**config.mk**
```make
export PLATFORM = ihp-sg13g2
export DESIGN_NAME = pe_array_sequencer
export DESIGN_NICKNAME = d
export VERILOG_FILES = /design/src/rtl/pe_array_sequencer.sv
export SDC_FILE = /design/constraint.sdc
export NUM_CORES = 1
export LEC_CHECK = 0
export BUFFER_PORTS_ARGS = -buffer_cell sg13g2_buf_2
export CAP_MARGIN = 20
export CELL_PAD_IN_SITES_DETAIL_PLACEMENT = 0
export CELL_PAD_IN_SITES_GLOBAL_PLACEMENT = 1
export CORE_MARGIN = 20
export CORE_UTILIZATION = 37
export DETAILED_ROUTE_END_ITERATION = 10
export HOLD_SLACK_MARGIN = 0.05
export PLACE_DENSITY_LB_ADDON = 0.1
export SLEW_MARGIN = 25
export SYNTH_ARGS = -nofsm -noshare
export SYNTH_HDL_FRONTEND = slang
export SYNTH_SLANG_ARGS = --single-unit
```
**constraint.sdc**
```tcl
create_clock -name clk -period 3.1 [get_ports clk]
set_clock_uncertainty 0.1 [all_clocks]
set_input_delay 0 -clock clk [delete_from_list [all_inputs] [get_ports clk]]
set_output_delay 0 -clock clk [all_outputs]
set_load 0.01 [all_outputs]
```
**src/rtl/pe_array_sequencer.sv**
```systemverilog
`default_nettype none
// ============================================================================
// Module      : pe_array_sequencer
// Description : Tile control FSM for a square systolic PE array. It clears the
//               array, feeds operand beats, flushes the skew and pipeline,
//               waits for the reduction and reads the result out row by row.
// Revision    : 1.0 - initial release
// ============================================================================
module pe_array_sequencer #(
  parameter int ARRAY_DIM  = 4,
  parameter int PIPE_STAGE = 2,
  parameter int K_BITS     = 10
) (
  input  logic                                              clk,
  input  logic                                              reset,
  input  logic                                              start,
  input  logic [K_BITS-1:0]                                 k_len,
  input  logic                                              abort,
  output logic                                              busy,
  output logic                                              done,
  output logic                                              err,
  output logic                                              feed_req,
  input  logic                                              feed_ack,
  output logic                                              feed_zero,
  output logic                                              pe_reset,
  output logic                                              pe_done,
  output logic                                              out_valid,
  input  logic                                              out_ready,
  output logic [((ARRAY_DIM > 1) ? $clog2(ARRAY_DIM) : 1)-1:0] out_row
);

  localparam int ROW_W        = (ARRAY_DIM > 1) ? $clog2(ARRAY_DIM) : 1;
  localparam int c_flush_cyc  = 2 * (ARRAY_DIM - 1) + PIPE_STAGE + 2;
  localparam int c_reduce_cyc = 2 * PIPE_STAGE + 3;
  localparam int c_k_max      = (1 << K_BITS) - 1;
  localparam int c_cnt_max0   = (c_k_max > c_flush_cyc) ? c_k_max : c_flush_cyc;
  localparam int c_cnt_max    = (c_cnt_max0 > c_reduce_cyc) ? c_cnt_max0 : c_reduce_cyc;
  localparam int CNT_W        = $clog2(c_cnt_max + 1);

  localparam logic [2:0] c_st_idle    = 3'd0;
  localparam logic [2:0] c_st_clear   = 3'd1;
  localparam logic [2:0] c_st_feed    = 3'd2;
  localparam logic [2:0] c_st_flush   = 3'd3;
  localparam logic [2:0] c_st_done    = 3'd4;
  localparam logic [2:0] c_st_reduce  = 3'd5;
  localparam logic [2:0] c_st_readout = 3'd6;

  logic [2:0]        r_state;
  logic [CNT_W-1:0]  r_cnt;
  logic [K_BITS-1:0] r_k_len;
  logic [ROW_W-1:0]  r_row;
  logic              r_done;
  logic              r_err;
  logic              r_abort_clr;
  logic              w_abort;
  logic              w_last_row;

  assign w_abort    = abort && (r_state != c_st_idle);
  assign w_last_row = (r_row == ROW_W'(ARRAY_DIM - 1));

  always_ff @(posedge clk or posedge reset) begin
    if (reset) begin
      r_state     <= c_st_idle;
      r_cnt       <= '0;
      r_k_len     <= '0;
      r_row       <= '0;
      r_done      <= 1'b0;
      r_err       <= 1'b0;
      r_abort_clr <= 1'b0;
    end else begin
      r_done      <= 1'b0;
      r_err       <= 1'b0;
      r_abort_clr <= 1'b0;
      if (w_abort) begin
        // Abort beats every other transition; the array gets one extra clear.
        r_state     <= c_st_idle;
        r_cnt       <= '0;
        r_row       <= '0;
        r_abort_clr <= 1'b1;
      end else begin
        case (r_state)
          c_st_idle: begin
            if (start) begin
              if (k_len == '0) begin
                r_err <= 1'b1;
              end else begin
                r_k_len <= k_len;
                r_state <= c_st_clear;
              end
            end
          end
          c_st_clear: begin
            r_cnt   <= CNT_W'(r_k_len);
            r_state <= c_st_feed;
          end
          c_st_feed: begin
            if (feed_ack) begin
              if (r_cnt == CNT_W'(1)) begin
                r_cnt   <= CNT_W'(c_flush_cyc - 1);
                r_state <= c_st_flush;
              end else begin
                r_cnt <= r_cnt - CNT_W'(1);
              end
            end
          end
          c_st_flush: begin
            if (r_cnt == '0) begin
              r_state <= c_st_done;
            end else begin
              r_cnt <= r_cnt - CNT_W'(1);
            end
          end
          c_st_done: begin
            r_cnt   <= CNT_W'(c_reduce_cyc - 1);
            r_state <= c_st_reduce;
          end
          c_st_reduce: begin
            if (r_cnt == '0) begin
              r_row   <= '0;
              r_state <= c_st_readout;
            end else begin
              r_cnt <= r_cnt - CNT_W'(1);
            end
          end
          c_st_readout: begin
            if (out_ready) begin
              if (w_last_row) begin
                r_row   <= '0;
                r_done  <= 1'b1;
                r_state <= c_st_idle;
              end else begin
                r_row <= r_row + ROW_W'(1);
              end
            end
          end
          default: begin
            r_state <= c_st_idle;
          end
        endcase
      end
    end
  end

  // Edge operands are zeroed on feed bubbles and for the whole drain phase.
  assign feed_zero = ((r_state == c_st_feed) && !feed_ack) ||
                     (r_state == c_st_flush)  || (r_state == c_st_done) ||
                     (r_state == c_st_reduce) || (r_state == c_st_readout);
  assign busy      = (r_state != c_st_idle);
  assign feed_req  = (r_state == c_st_feed);
  assign pe_reset  = (r_state == c_st_clear) || r_abort_clr;
  assign pe_done   = (r_state == c_st_done);
  assign out_valid = (r_state == c_st_readout);
  assign out_row   = r_row;
  assign done      = r_done;
  assign err       = r_err;

endmodule
`default_nettype wire

```
==> flow_summary.ini, run 1 <==
[global_routing]
gr-usage-metal3 = 0.08800
grt_util_metal2 = 0.1187
grt_pass1_vias = 1646
grt-ovfl-total = 0
grt_antenna_before_repair = 0
grt.busiest_layer = Metal2
grt_use_metal4 = 0
grt_max_degree = 9
grt.total_usage = 0.05079
grt_pass1_wl_um = 10170

[placement]
portBuffers = 25
dp_slack_ns = 1.489
hpwl_um = 5091
dp.cells = 238
place.gp.congestion = 0.5074

[clock_network]
clock-sinks = 28
cts_made_buffers = 5
clock_latency_ns = 0.20
cts_tree = done
cts_root_buf = buf_4
cts.path.max_buffers = 2
clkTransAtPathRegs_ns = 0.05
htree_num_levels = 2

[setup_path]
required_ns = 3.08
crit_buf_inv = 3
end_kind = flop
crit_top_cell = buf_1
path_max_fanout = 8
critPathMaxStageDelay_ns = 0.26
crit_arrival_ns = 1.66
setup.worst_path.start_class = flop
cpLargestDelayFamily = simple AND/OR/NAND/NOR gates
crit_chain = buf_1 > buf_1 > nor3_2 > nor4_1 > nor2_2 > buf_1 > o21ai_1 > nor2b_1
slowest_stage = nor4_1
crit_type = flop to flop

[power]
p_comb_frac = 0.438
power_frac_seq = 0.477
power.density_mw_per_mm2 = 430.3
sw_frac_of_total = 0.3445
cellLeakagePower_nw = 290.4
pwr-share-clk = 0.084
p_int_w = 0.001057
power_switching_w = 0.0005555
vdd_ir_drop_max_mv = 2.931

[floorplan]
die_height_um = 132.8
dieArea_sq_mm = 0.01764
pin_count = 26
die_x_um = 132.8
tap_cells = 0
row_count = 23
start_util = 0.3958
core-area_sq_mm = 0.008054

[logic_synthesis]
syn_nets = 223
syn_inst = 207
synth_area_sq_mm = 0.003188
yosysSeqAreaShare = 0.4303
ys_types = 30
synth.avg_cell_area_sq_um = 15.40
yosysWarningCount = 1
synth-seq-cells = 28
synth_flop_cell = dfrbpq_1

[sta]
tightest_slew_ns = 0.3021
drv_slew = 0
fin_ws_ns = 1.421
rsz0062_at_grt = no
slew_headroom = 0.8795
setup_viol = 0
fin_setup_tns_ns = 0
fin_crit_sh = 0.5418
finalCriticalPeriod_ns = 1.680
max_freq_mhz = 595.4
timing_hold_violations_final = 0
drv_fanout = 0

[routing]
finalWirelength_um = 6350
dr.pass1.iters = 4
route.detailed.drc = 0
ant_nets = 0
wl_per_cell_um = 24.42
dr_total_vias = 1612
viasPerCell = 6.200
initialDrtViolationCount = 60

[final_layout]
seq_area_sq_mm = 0.001372
multi_input_area_sq_mm = 0.001606
drive_above_1_share = 0.1500
antenna_cells = 0
final_cells = 260
area_growth_pct = 17.53
fin_util = 0.4652
layout.nets = 278
fill_cells = 482
layout_common_cells = o21ai_1, dfrbpq_1, buf_2, nor2_1, dlygate4sd3_1

[outcome]
status = complete, no violations

[worst_hold_path]
hp-class = flop to flop

[run]
max_cap_violations = 0
final timing paths:
kind / slack, ns / cells after the start / endpoint / startpoint
min in group asynchronous: 0.32 / 3 / r_state[1] / reset
setup reg to reg: 1.42 / 8 / r_cnt[7] / r_state[0]
setup / recovery: 1.42 / 8 / r_cnt[7] / r_state[0]
hold reg to reg: 0.22 / 1 / r_k_len[0] / r_k_len[0]
max in group asynchronous: 1.88 / 6 / r_abort_clr / reset
hold / removal: 0.22 / 1 / r_k_len[0] / r_k_len[0]
cells in the mapped netlist, types with 2 or more instances:
master | number | area, sq um
a21o_1 | 3 | 38.10
a21oi_1 | 12 | 108.9
a221oi_1 | 4 | 58.06
a22oi_1 | 8 | 86.79
and2_1 | 2 | 18.14
and4_1 | 2 | 29.03
buf_1 | 3 | 21.77
buf_2 | 3 | 27.22
buf_8 | 3 | 70.76
dfrbpq_1 | 28 | 1372
inv_1 | 14 | 76.20
mux2_1 | 12 | 217.7
nand2_1 | 13 | 94.35
nand2b_1 | 4 | 36.29
nand3_1 | 4 | 36.29
nand3b_1 | 3 | 38.10
nor2_1 | 21 | 152.4
nor2_2 | 2 | 21.77
nor2b_1 | 11 | 99.79
nor3_1 | 6 | 54.43
nor3_2 | 5 | 81.65
nor4_1 | 5 | 54.43
o21ai_1 | 28 | 254.0
or2_1 | 4 | 36.29
xnor2_1 | 2 | 29.03
metal layers:
layer	part of all wire	wire [um]	vias to the layer above
Metal1	-	-	855
Metal2	0.50	3163	731
Metal3	0.48	3079	26
Metal4	0.017	108	0
Metal5	0	0	-
worst reg2reg max path, delay by kind of cell (launching register included):
family	cells	stage delay (ns)
AND/OR/NAND/NOR	4	0.57
buffers and inverters	3	0.54
flip-flops	1	0.24
AO/OA/AOI/OAI	1	0.12
repair_timing:
item                                    CTS  global route
hold buffers                             17             0
setup buffers                             0             0
resized for setup                         0             0
endpoints found under the hold margin    17             0
endpoints found under the setup margin    0             0
power groups by stage:
stage	logic, W	registers (W)	clock network (W)
after floorplan	0.000571	0.000749	0
after global placement	0.000689	0.000776	0
after detailed placement	0.000685	0.000781	0
after CTS	0.000700	0.000773	0.000143
after global routing	0.000776	0.000786	0.000151
final	0.000707	0.000770	0.000136
logic make-up (layout without fill, tap and decap cells):
| family | after synthesis | after routing | synth area share |
|---|---|---|---|
| buffers and inverters | 24 | 77 | 0.06603 |
| xor gates and xnor gates | 2 | 2 | 0.009107 |
| DFF | 28 | 28 | 0.4303 |
| muxes | 12 | 12 | 0.06830 |
| and+or+nand+nor | 86 | 86 | 0.2550 |
| AOI/OAI and AO/OA | 55 | 55 | 0.1712 |
area by class of cell:
cell class,instances,share of cell area
repair buffers,58,0.1656
flip-flops and latches,28,0.3661
inverters,14,0.02034
clock buffers,5,0.01937
multi-input cells,155,0.4286
flip-flops by register name, indices dropped and copies added (netlist names):
name,cells
done,1
err,1
r_cnt,10
out_row,2
r_state,3
r_k_len,10
r_abort_clr,1
through the flow:
stage	hold WS [ns]	total power, W	instance area [sq um]
floorplan	-0.005970	0.001320	3188
global placement	0.08322	0.001465	3397
detailed placement	0.08253	0.001465	3397
CTS	0.2266	0.001616	3747
global route	0.2376	0.001712	3747
finish	0.2239	0.001612	3747
Power figures use the tool's default switching activity.
==> inputs of run 2 (changes only) <==
--- a/config.mk
+++ b/config.mk
@@ -5,6 +5,7 @@
 export SDC_FILE = /design/constraint.sdc
 export NUM_CORES = 1
 export LEC_CHECK = 0
+export ABC_AREA = 1
 export BUFFER_PORTS_ARGS = -buffer_cell sg13g2_buf_2
 export CAP_MARGIN = 20
 export CELL_PAD_IN_SITES_DETAIL_PLACEMENT = 0
==> constraint.sdc (replaced) <==
create_clock -name clk -period 1.7 [get_ports clk]
set_clock_uncertainty 0.1 [all_clocks]
set_input_delay 0 -clock clk [delete_from_list [all_inputs] [get_ports clk]]
set_output_delay 0 -clock clk [all_outputs]
set_load 0.01 [all_outputs]
==> flow_summary.ini, run 2 <==
[outcome]
status = complete, no violations

[final_layout]
area_growth_pct = 17.33
layout_common_cells = nand2_1, nor2_1, dfrbpq_1, buf_2, inv_1
layout_commonest_cell = nand2_1
antenna_cells = 0
multi_input_area_sq_mm = 0.001602
layout.nets = 323
design_area_sq_mm = 0.003832
seq_area_sq_mm = 0.001372
reg_top3 = r_cnt x10, r_k_len x10, r_state x3
fill_cells = 551
drive_above_1_share = 0.1541

[setup_path]
r2r-start = r_state[1]
crit_type = flop to flop
crit_arrival_ns = 1.53
endpoint = out_row[0]
path_max_fanout = 6
crit_start = r_state[1]
setup.worst_path.start_class = flop
regToRegEndpoint = out_row[0]
rr_worst_depth = 6
required_ns = 1.68
end_kind = flop
regToRegSetupSlack_ns = 0.16

[run]
max_cap_violations = 0

[sta]
drv_fanout = 0
tightest_slew_ns = 0.2699
fin_setup_tns_ns = 0
finalCriticalPeriod_ns = 1.543
slew_headroom = 0.8924
timing_hold_violations_final = 0
max_freq_mhz = 647.9
setup_viol = 0
fin_ws_ns = 0.1565
drv_slew = 0
fin_crit_sh = 0.9079
rsz0062_at_grt = no

[routing]
dr_total_vias = 1642
dr.pass1.iters = 4
wl_per_cell_um = 20.51
initialDrtViolationCount = 80
ant_nets = 0
finalWirelength_um = 6256
route.detailed.drc = 0
viasPerCell = 5.384

[logic_synthesis]
synth_flop_cell = dfrbpq_1
yosysSeqAreaShare = 0.4200
synth-seq-cells = 28
ys_top_cells_by_count = nand2_1, nor2_1, dfrbpq_1, inv_1, o21ai_1
synth.most_common_cell = nand2_1
synth_area_sq_mm = 0.003266
ys_types = 23
synth_area_leaders = dfrbpq_1, nand2_1, nor2_1
synth.avg_cell_area_sq_um = 13.17
yosysWarningCount = 1
yosysTopAreaCell = dfrbpq_1
syn_nets = 264
netlist.area_leader.share = 0.4200
syn_inst = 248

[global_routing]
grt.total_usage = 0.05049
grt_pass1_wl_um = 10190
grt_antenna_before_repair = 0
grt_max_degree = 9
grt_pass1_vias = 1788
grt-ovfl-total = 0

[placement]
postPlaceCellArea_sq_mm = 0.003466
portBuffers = 25
place.gp.congestion = 0.4970
hpwl_um = 4886
dp_slack_ns = 0.2582

[floorplan]
tap_cells = 0
die_x_um = 134.0
start_util = 0.3846
row_count = 24
die_height_um = 134.0
core-area_sq_mm = 0.008491
pin_count = 26
dieArea_sq_mm = 0.01794

[worst_hold_path]
hp-class = input port to async pin

[clock_network]
cts_tree = done
cts_root_buf = buf_4
clock-sinks = 28
cts.path.max_buffers = 2
cts_made_buffers = 5
clock_latency_ns = 0.20
clkTransAtPathRegs_ns = 0.05
htree_num_levels = 2
post_cts_resize_count = 0

[power]
power.density_mw_per_mm2 = 720.6
vdd_ir_drop_max_mv = 6.591
cellLeakagePower_nw = 305.0
==> run 2: cell count changes after synthesis, sizes merged, moves of 5 or more <==
cell   previous run  this run
a22oi             8         0
nor4              6         0
nor2b            11         6
nor2             23        35
nand2            14        85
mux2             12         3
a21oi            12         5
nand3             4        13
o21ai            28        19
inv              14        27
buf              10         5
==> run 2: stage by stage <==
step	total power, W	cells	utilization	hold WS, ns
5_1_grt	0.002981	305	0.4513	0.07613
3_3_place_gp	0.002495	282	0.4081	0.08939
4_1_cts	0.002787	305	0.4513	0.06969
2_1_floorplan	0.002213	248	-	0.01414
6_report	0.002761	305	0.4513	0.06428
3_5_place_dp	0.002471	282	0.4081	0.08810
==> run 2: cell type report <==
type | count | share of cell area
inverter | 27 | 0.04261
sequential | 28 | 0.3580
multi-input combinational | 188 | 0.4181
clock buffer | 5 | 0.01894
timing repair buffer | 57 | 0.1624
==> run 2: routing by layer <==
layer / vias up / track usage / wire length [um]
Metal5: - / 0 / 0
Metal3: 17 / 0.08388 / 2893
Metal4: 0 / 0 / 67
Metal1: 908 / - / -
Metal2: 717 / 0.1228 / 3295
==> run 2: report_power, final <==
part	internal (W)	total (W)	switching, W
Sequential	0.00125	0.00137	0.000124
Combinational	0.000488	0.00114	0.000652
Clock	0.000109	0.000247	0.000138
==> run 2: what timing repair did <==
action | CTS | global route
hold buffers | 18 | 0
setup buffers | 0 | 0
endpoints found under the hold margin | 20 | 0
==> run 2: kinds of logic (layout without fill, tap and decap cells) <==
| group | after synthesis | after routing | share of synthesized area |
|---|---|---|---|
| mux | 3 | 3 | 0.01667 |
| xor+xnor | 6 | 6 | 0.02667 |
| simple gates | 155 | 155 | 0.3806 |
| flops | 28 | 28 | 0.4200 |
| compound gates | 24 | 24 | 0.06667 |
| buf+inv | 32 | 89 | 0.08944 |
==> run 2: worst min path at each step <==
stage | end | slack [ns] | depth (start not counted)
finish | out_row[1] | 0.06 | 2
global route | err | 0.08 | 2
CTS | out_row[0] | 0.07 | 2
detailed placement | r_k_len[5] | 0.09 | 3
global placement | r_k_len[5] | 0.09 | 3
floorplan | r_k_len[5] | 0.01 | 2
==> run 2: critical path, stage by stage (launching register included) <==
cell and delay (ns):
dfrbpq_1 0.26, buf_1 0.20, nand3_1 0.14, nor2_1 0.18, a21oi_1 0.10, dlygate4sd3_1 0.40, nor2_1 0.06
==> inputs of run 3 (changes only) <==
--- a/config.mk
+++ b/config.mk
@@ -8,13 +8,11 @@
 export ABC_AREA = 1
 export BUFFER_PORTS_ARGS = -buffer_cell sg13g2_buf_2
 export CAP_MARGIN = 20
-export CELL_PAD_IN_SITES_DETAIL_PLACEMENT = 0
-export CELL_PAD_IN_SITES_GLOBAL_PLACEMENT = 1
 export CORE_MARGIN = 20
 export CORE_UTILIZATION = 37
 export DETAILED_ROUTE_END_ITERATION = 10
 export HOLD_SLACK_MARGIN = 0.05
-export PLACE_DENSITY_LB_ADDON = 0.1
+export RECOVER_POWER = 100
 export SLEW_MARGIN = 25
 export SYNTH_ARGS = -nofsm -noshare
 export SYNTH_HDL_FRONTEND = slang
==> constraint.sdc (replaced) <==
create_clock -name clk -period 1.4 [get_ports clk]
set_clock_uncertainty 0.1 [all_clocks]
set_input_delay 0 -clock clk [delete_from_list [all_inputs] [get_ports clk]]
set_output_delay 0 -clock clk [all_outputs]
set_load 0.01 [all_outputs]
==> flow_summary.ini, run 3 (same netlist as run 2, synthesis figures left out) <==
[power]
power_frac_seq = 0.480
power.density_mw_per_mm2 = 874.2
p_comb_frac = 0.435
vdd_ir_drop_max_mv = 7.342
sw_frac_of_total = 0.3249
p_int_w = 0.002319
pwr-share-clk = 0.085
power_switching_w = 0.001116
cellLeakagePower_nw = 301.8

[floorplan]
die_x_um = 134.0
start_util = 0.3846
dieArea_sq_mm = 0.01794
core-area_sq_mm = 0.008491
row_count = 24
tap_cells = 0
pin_count = 26
die_height_um = 134.0

[clock_network]
cts_made_buffers = 5
cts_tree = done
htree_num_levels = 2
clock_latency_ns = 0.20
cts_root_buf = buf_4
clock-sinks = 28
cts.path.max_buffers = 2
clkTransAtPathRegs_ns = 0.05

[sta]
fin_crit_sh = 0.9616
fin_ws_ns = 0.05379
slew_headroom = 0.9065
drv_fanout = 0
finalCriticalPeriod_ns = 1.346
max_freq_mhz = 742.8
tightest_slew_ns = 0.2344
timing_hold_violations_final = 0
drv_slew = 0
holdWs_ns = 0.1253
setup_viol = 0

[setup_path]
regToRegEndpoint = r_k_len[1]
endpoint = r_k_len[1]
rr_worst_depth = 6
end_kind = flop
setup.worst_path.start_class = input port
regToRegSetupSlack_ns = 0.06
path_max_fanout = 4
crit_type = input port to flop
required_ns = 1.38
r2r-start = r_state[0]
crit_start = k_len[8]
crit_arrival_ns = 1.33

[final_layout]
layout.nets = 332
antenna_cells = 0
drive_above_1_share = 0.1783
layout_commonest_cell = nand2_1
layout_common_cells = nand2_1, nor2_1, dfrbpq_1, buf_2, buf_1
reg_top3 = r_cnt x10, r_k_len x10, r_state x3
area_growth_pct = 20.33
design_area_sq_mm = 0.003930

[placement]
portBuffers = 25
dp_slack_ns = 0.03075
postPlaceCellArea_sq_mm = 0.003545
place.gp.congestion = 0.4923
hpwl_um = 4558

[routing]
initialDrtViolationCount = 50
finalWirelength_um = 5843
route.detailed.drc = 0
viasPerCell = 5.210
dr.pass1.iters = 4
dr_total_vias = 1636
ant_nets = 0
wl_per_cell_um = 18.61

[outcome]
status = complete, no violations

[global_routing]
grt.total_usage = 0.04762
grt-ovfl-total = 0
grt_pass1_vias = 1689
grt_antenna_before_repair = 0
grt_pass1_wl_um = 9568
grt_max_degree = 9

[worst_hold_path]
hp-class = input port to flop
hold_depth = 6

[run]
max_cap_violations = 0
==> run 3: cell types whose count changed in the layout (fill, tap and decap cells not counted), sizes merged <==
| cell | delta |
|---|---|
| dlygate4sd3 | -3 |
| buf | +12 |
==> run 3: routing by layer <==
layer	track usage	wire length (um)
Metal4	0.001338	144
Metal2	0.1199	3234
Metal5	0	17
Metal3	0.07509	2447
==> run 3: area by class of cell <==
type                       instances  area [sq um]
sequential                        28          1377
fill                             536          4561
timing repair buffer              66         700.4
clock buffer                       5         72.58
multi-input combinational        188          1617
inverter                          27         163.3
==> run 3: how the worst min path moves through the flow <==
stage / startpoint / to / slack (ns)
after floorplan: k_len[5] / r_k_len[5] / 0.01
after global placement: k_len[5] / r_k_len[5] / 0.08
after detailed placement: k_len[5] / r_k_len[5] / 0.09
after CTS: feed_ack / r_cnt[9] / 0.13
after global routing: feed_ack / r_cnt[4] / 0.13
final: feed_ack / r_cnt[5] / 0.13
==> run 3: power by group through the flow <==
stage / clock [W] / combinational (W) / sequential [W]
after floorplan: 0 / 0.00104 / 0.00164
after global placement: 0 / 0.00135 / 0.00166
after detailed placement: 0 / 0.00135 / 0.00166
after CTS: 0.000301 / 0.00140 / 0.00165
after global routing: 0.000328 / 0.00169 / 0.00168
final: 0.000292 / 0.00149 / 0.00165
==> run 3: stage by stage <==
step                TNS [ns]  total power [W]    util  std cells
finish                     0         0.003436  0.4628        314
global route        -0.05123         0.003694  0.4628        314
CTS                        0         0.003350  0.4549        313
detailed placement         0         0.003017  0.4175        293
global placement           0         0.003008  0.4175        293
floorplan                  0         0.002687       -        248
==> run 3: critical path, cell delays in order <==
cell and delay, ns:
dlygate4sd3_1 0.37, buf_2 0.08, nor2_1 0.05, nand2_1 0.06, nor2_1 0.08, nand2_1 0.13
nand2_2 0.08, nand2_1 0.05, o21ai_1 0.04, dlygate4sd3_1 0.38
==> run 3: repair_timing <==
| action | in CTS | in global routing |
|---|---|---|
| endpoints found under the hold margin | 20 | 0 |
| endpoints found under the setup margin | 0 | 17 |
| gates resized for setup | 0 | 17 |
| setup buffers | 0 | 1 |
| hold buffers | 15 | 0 |
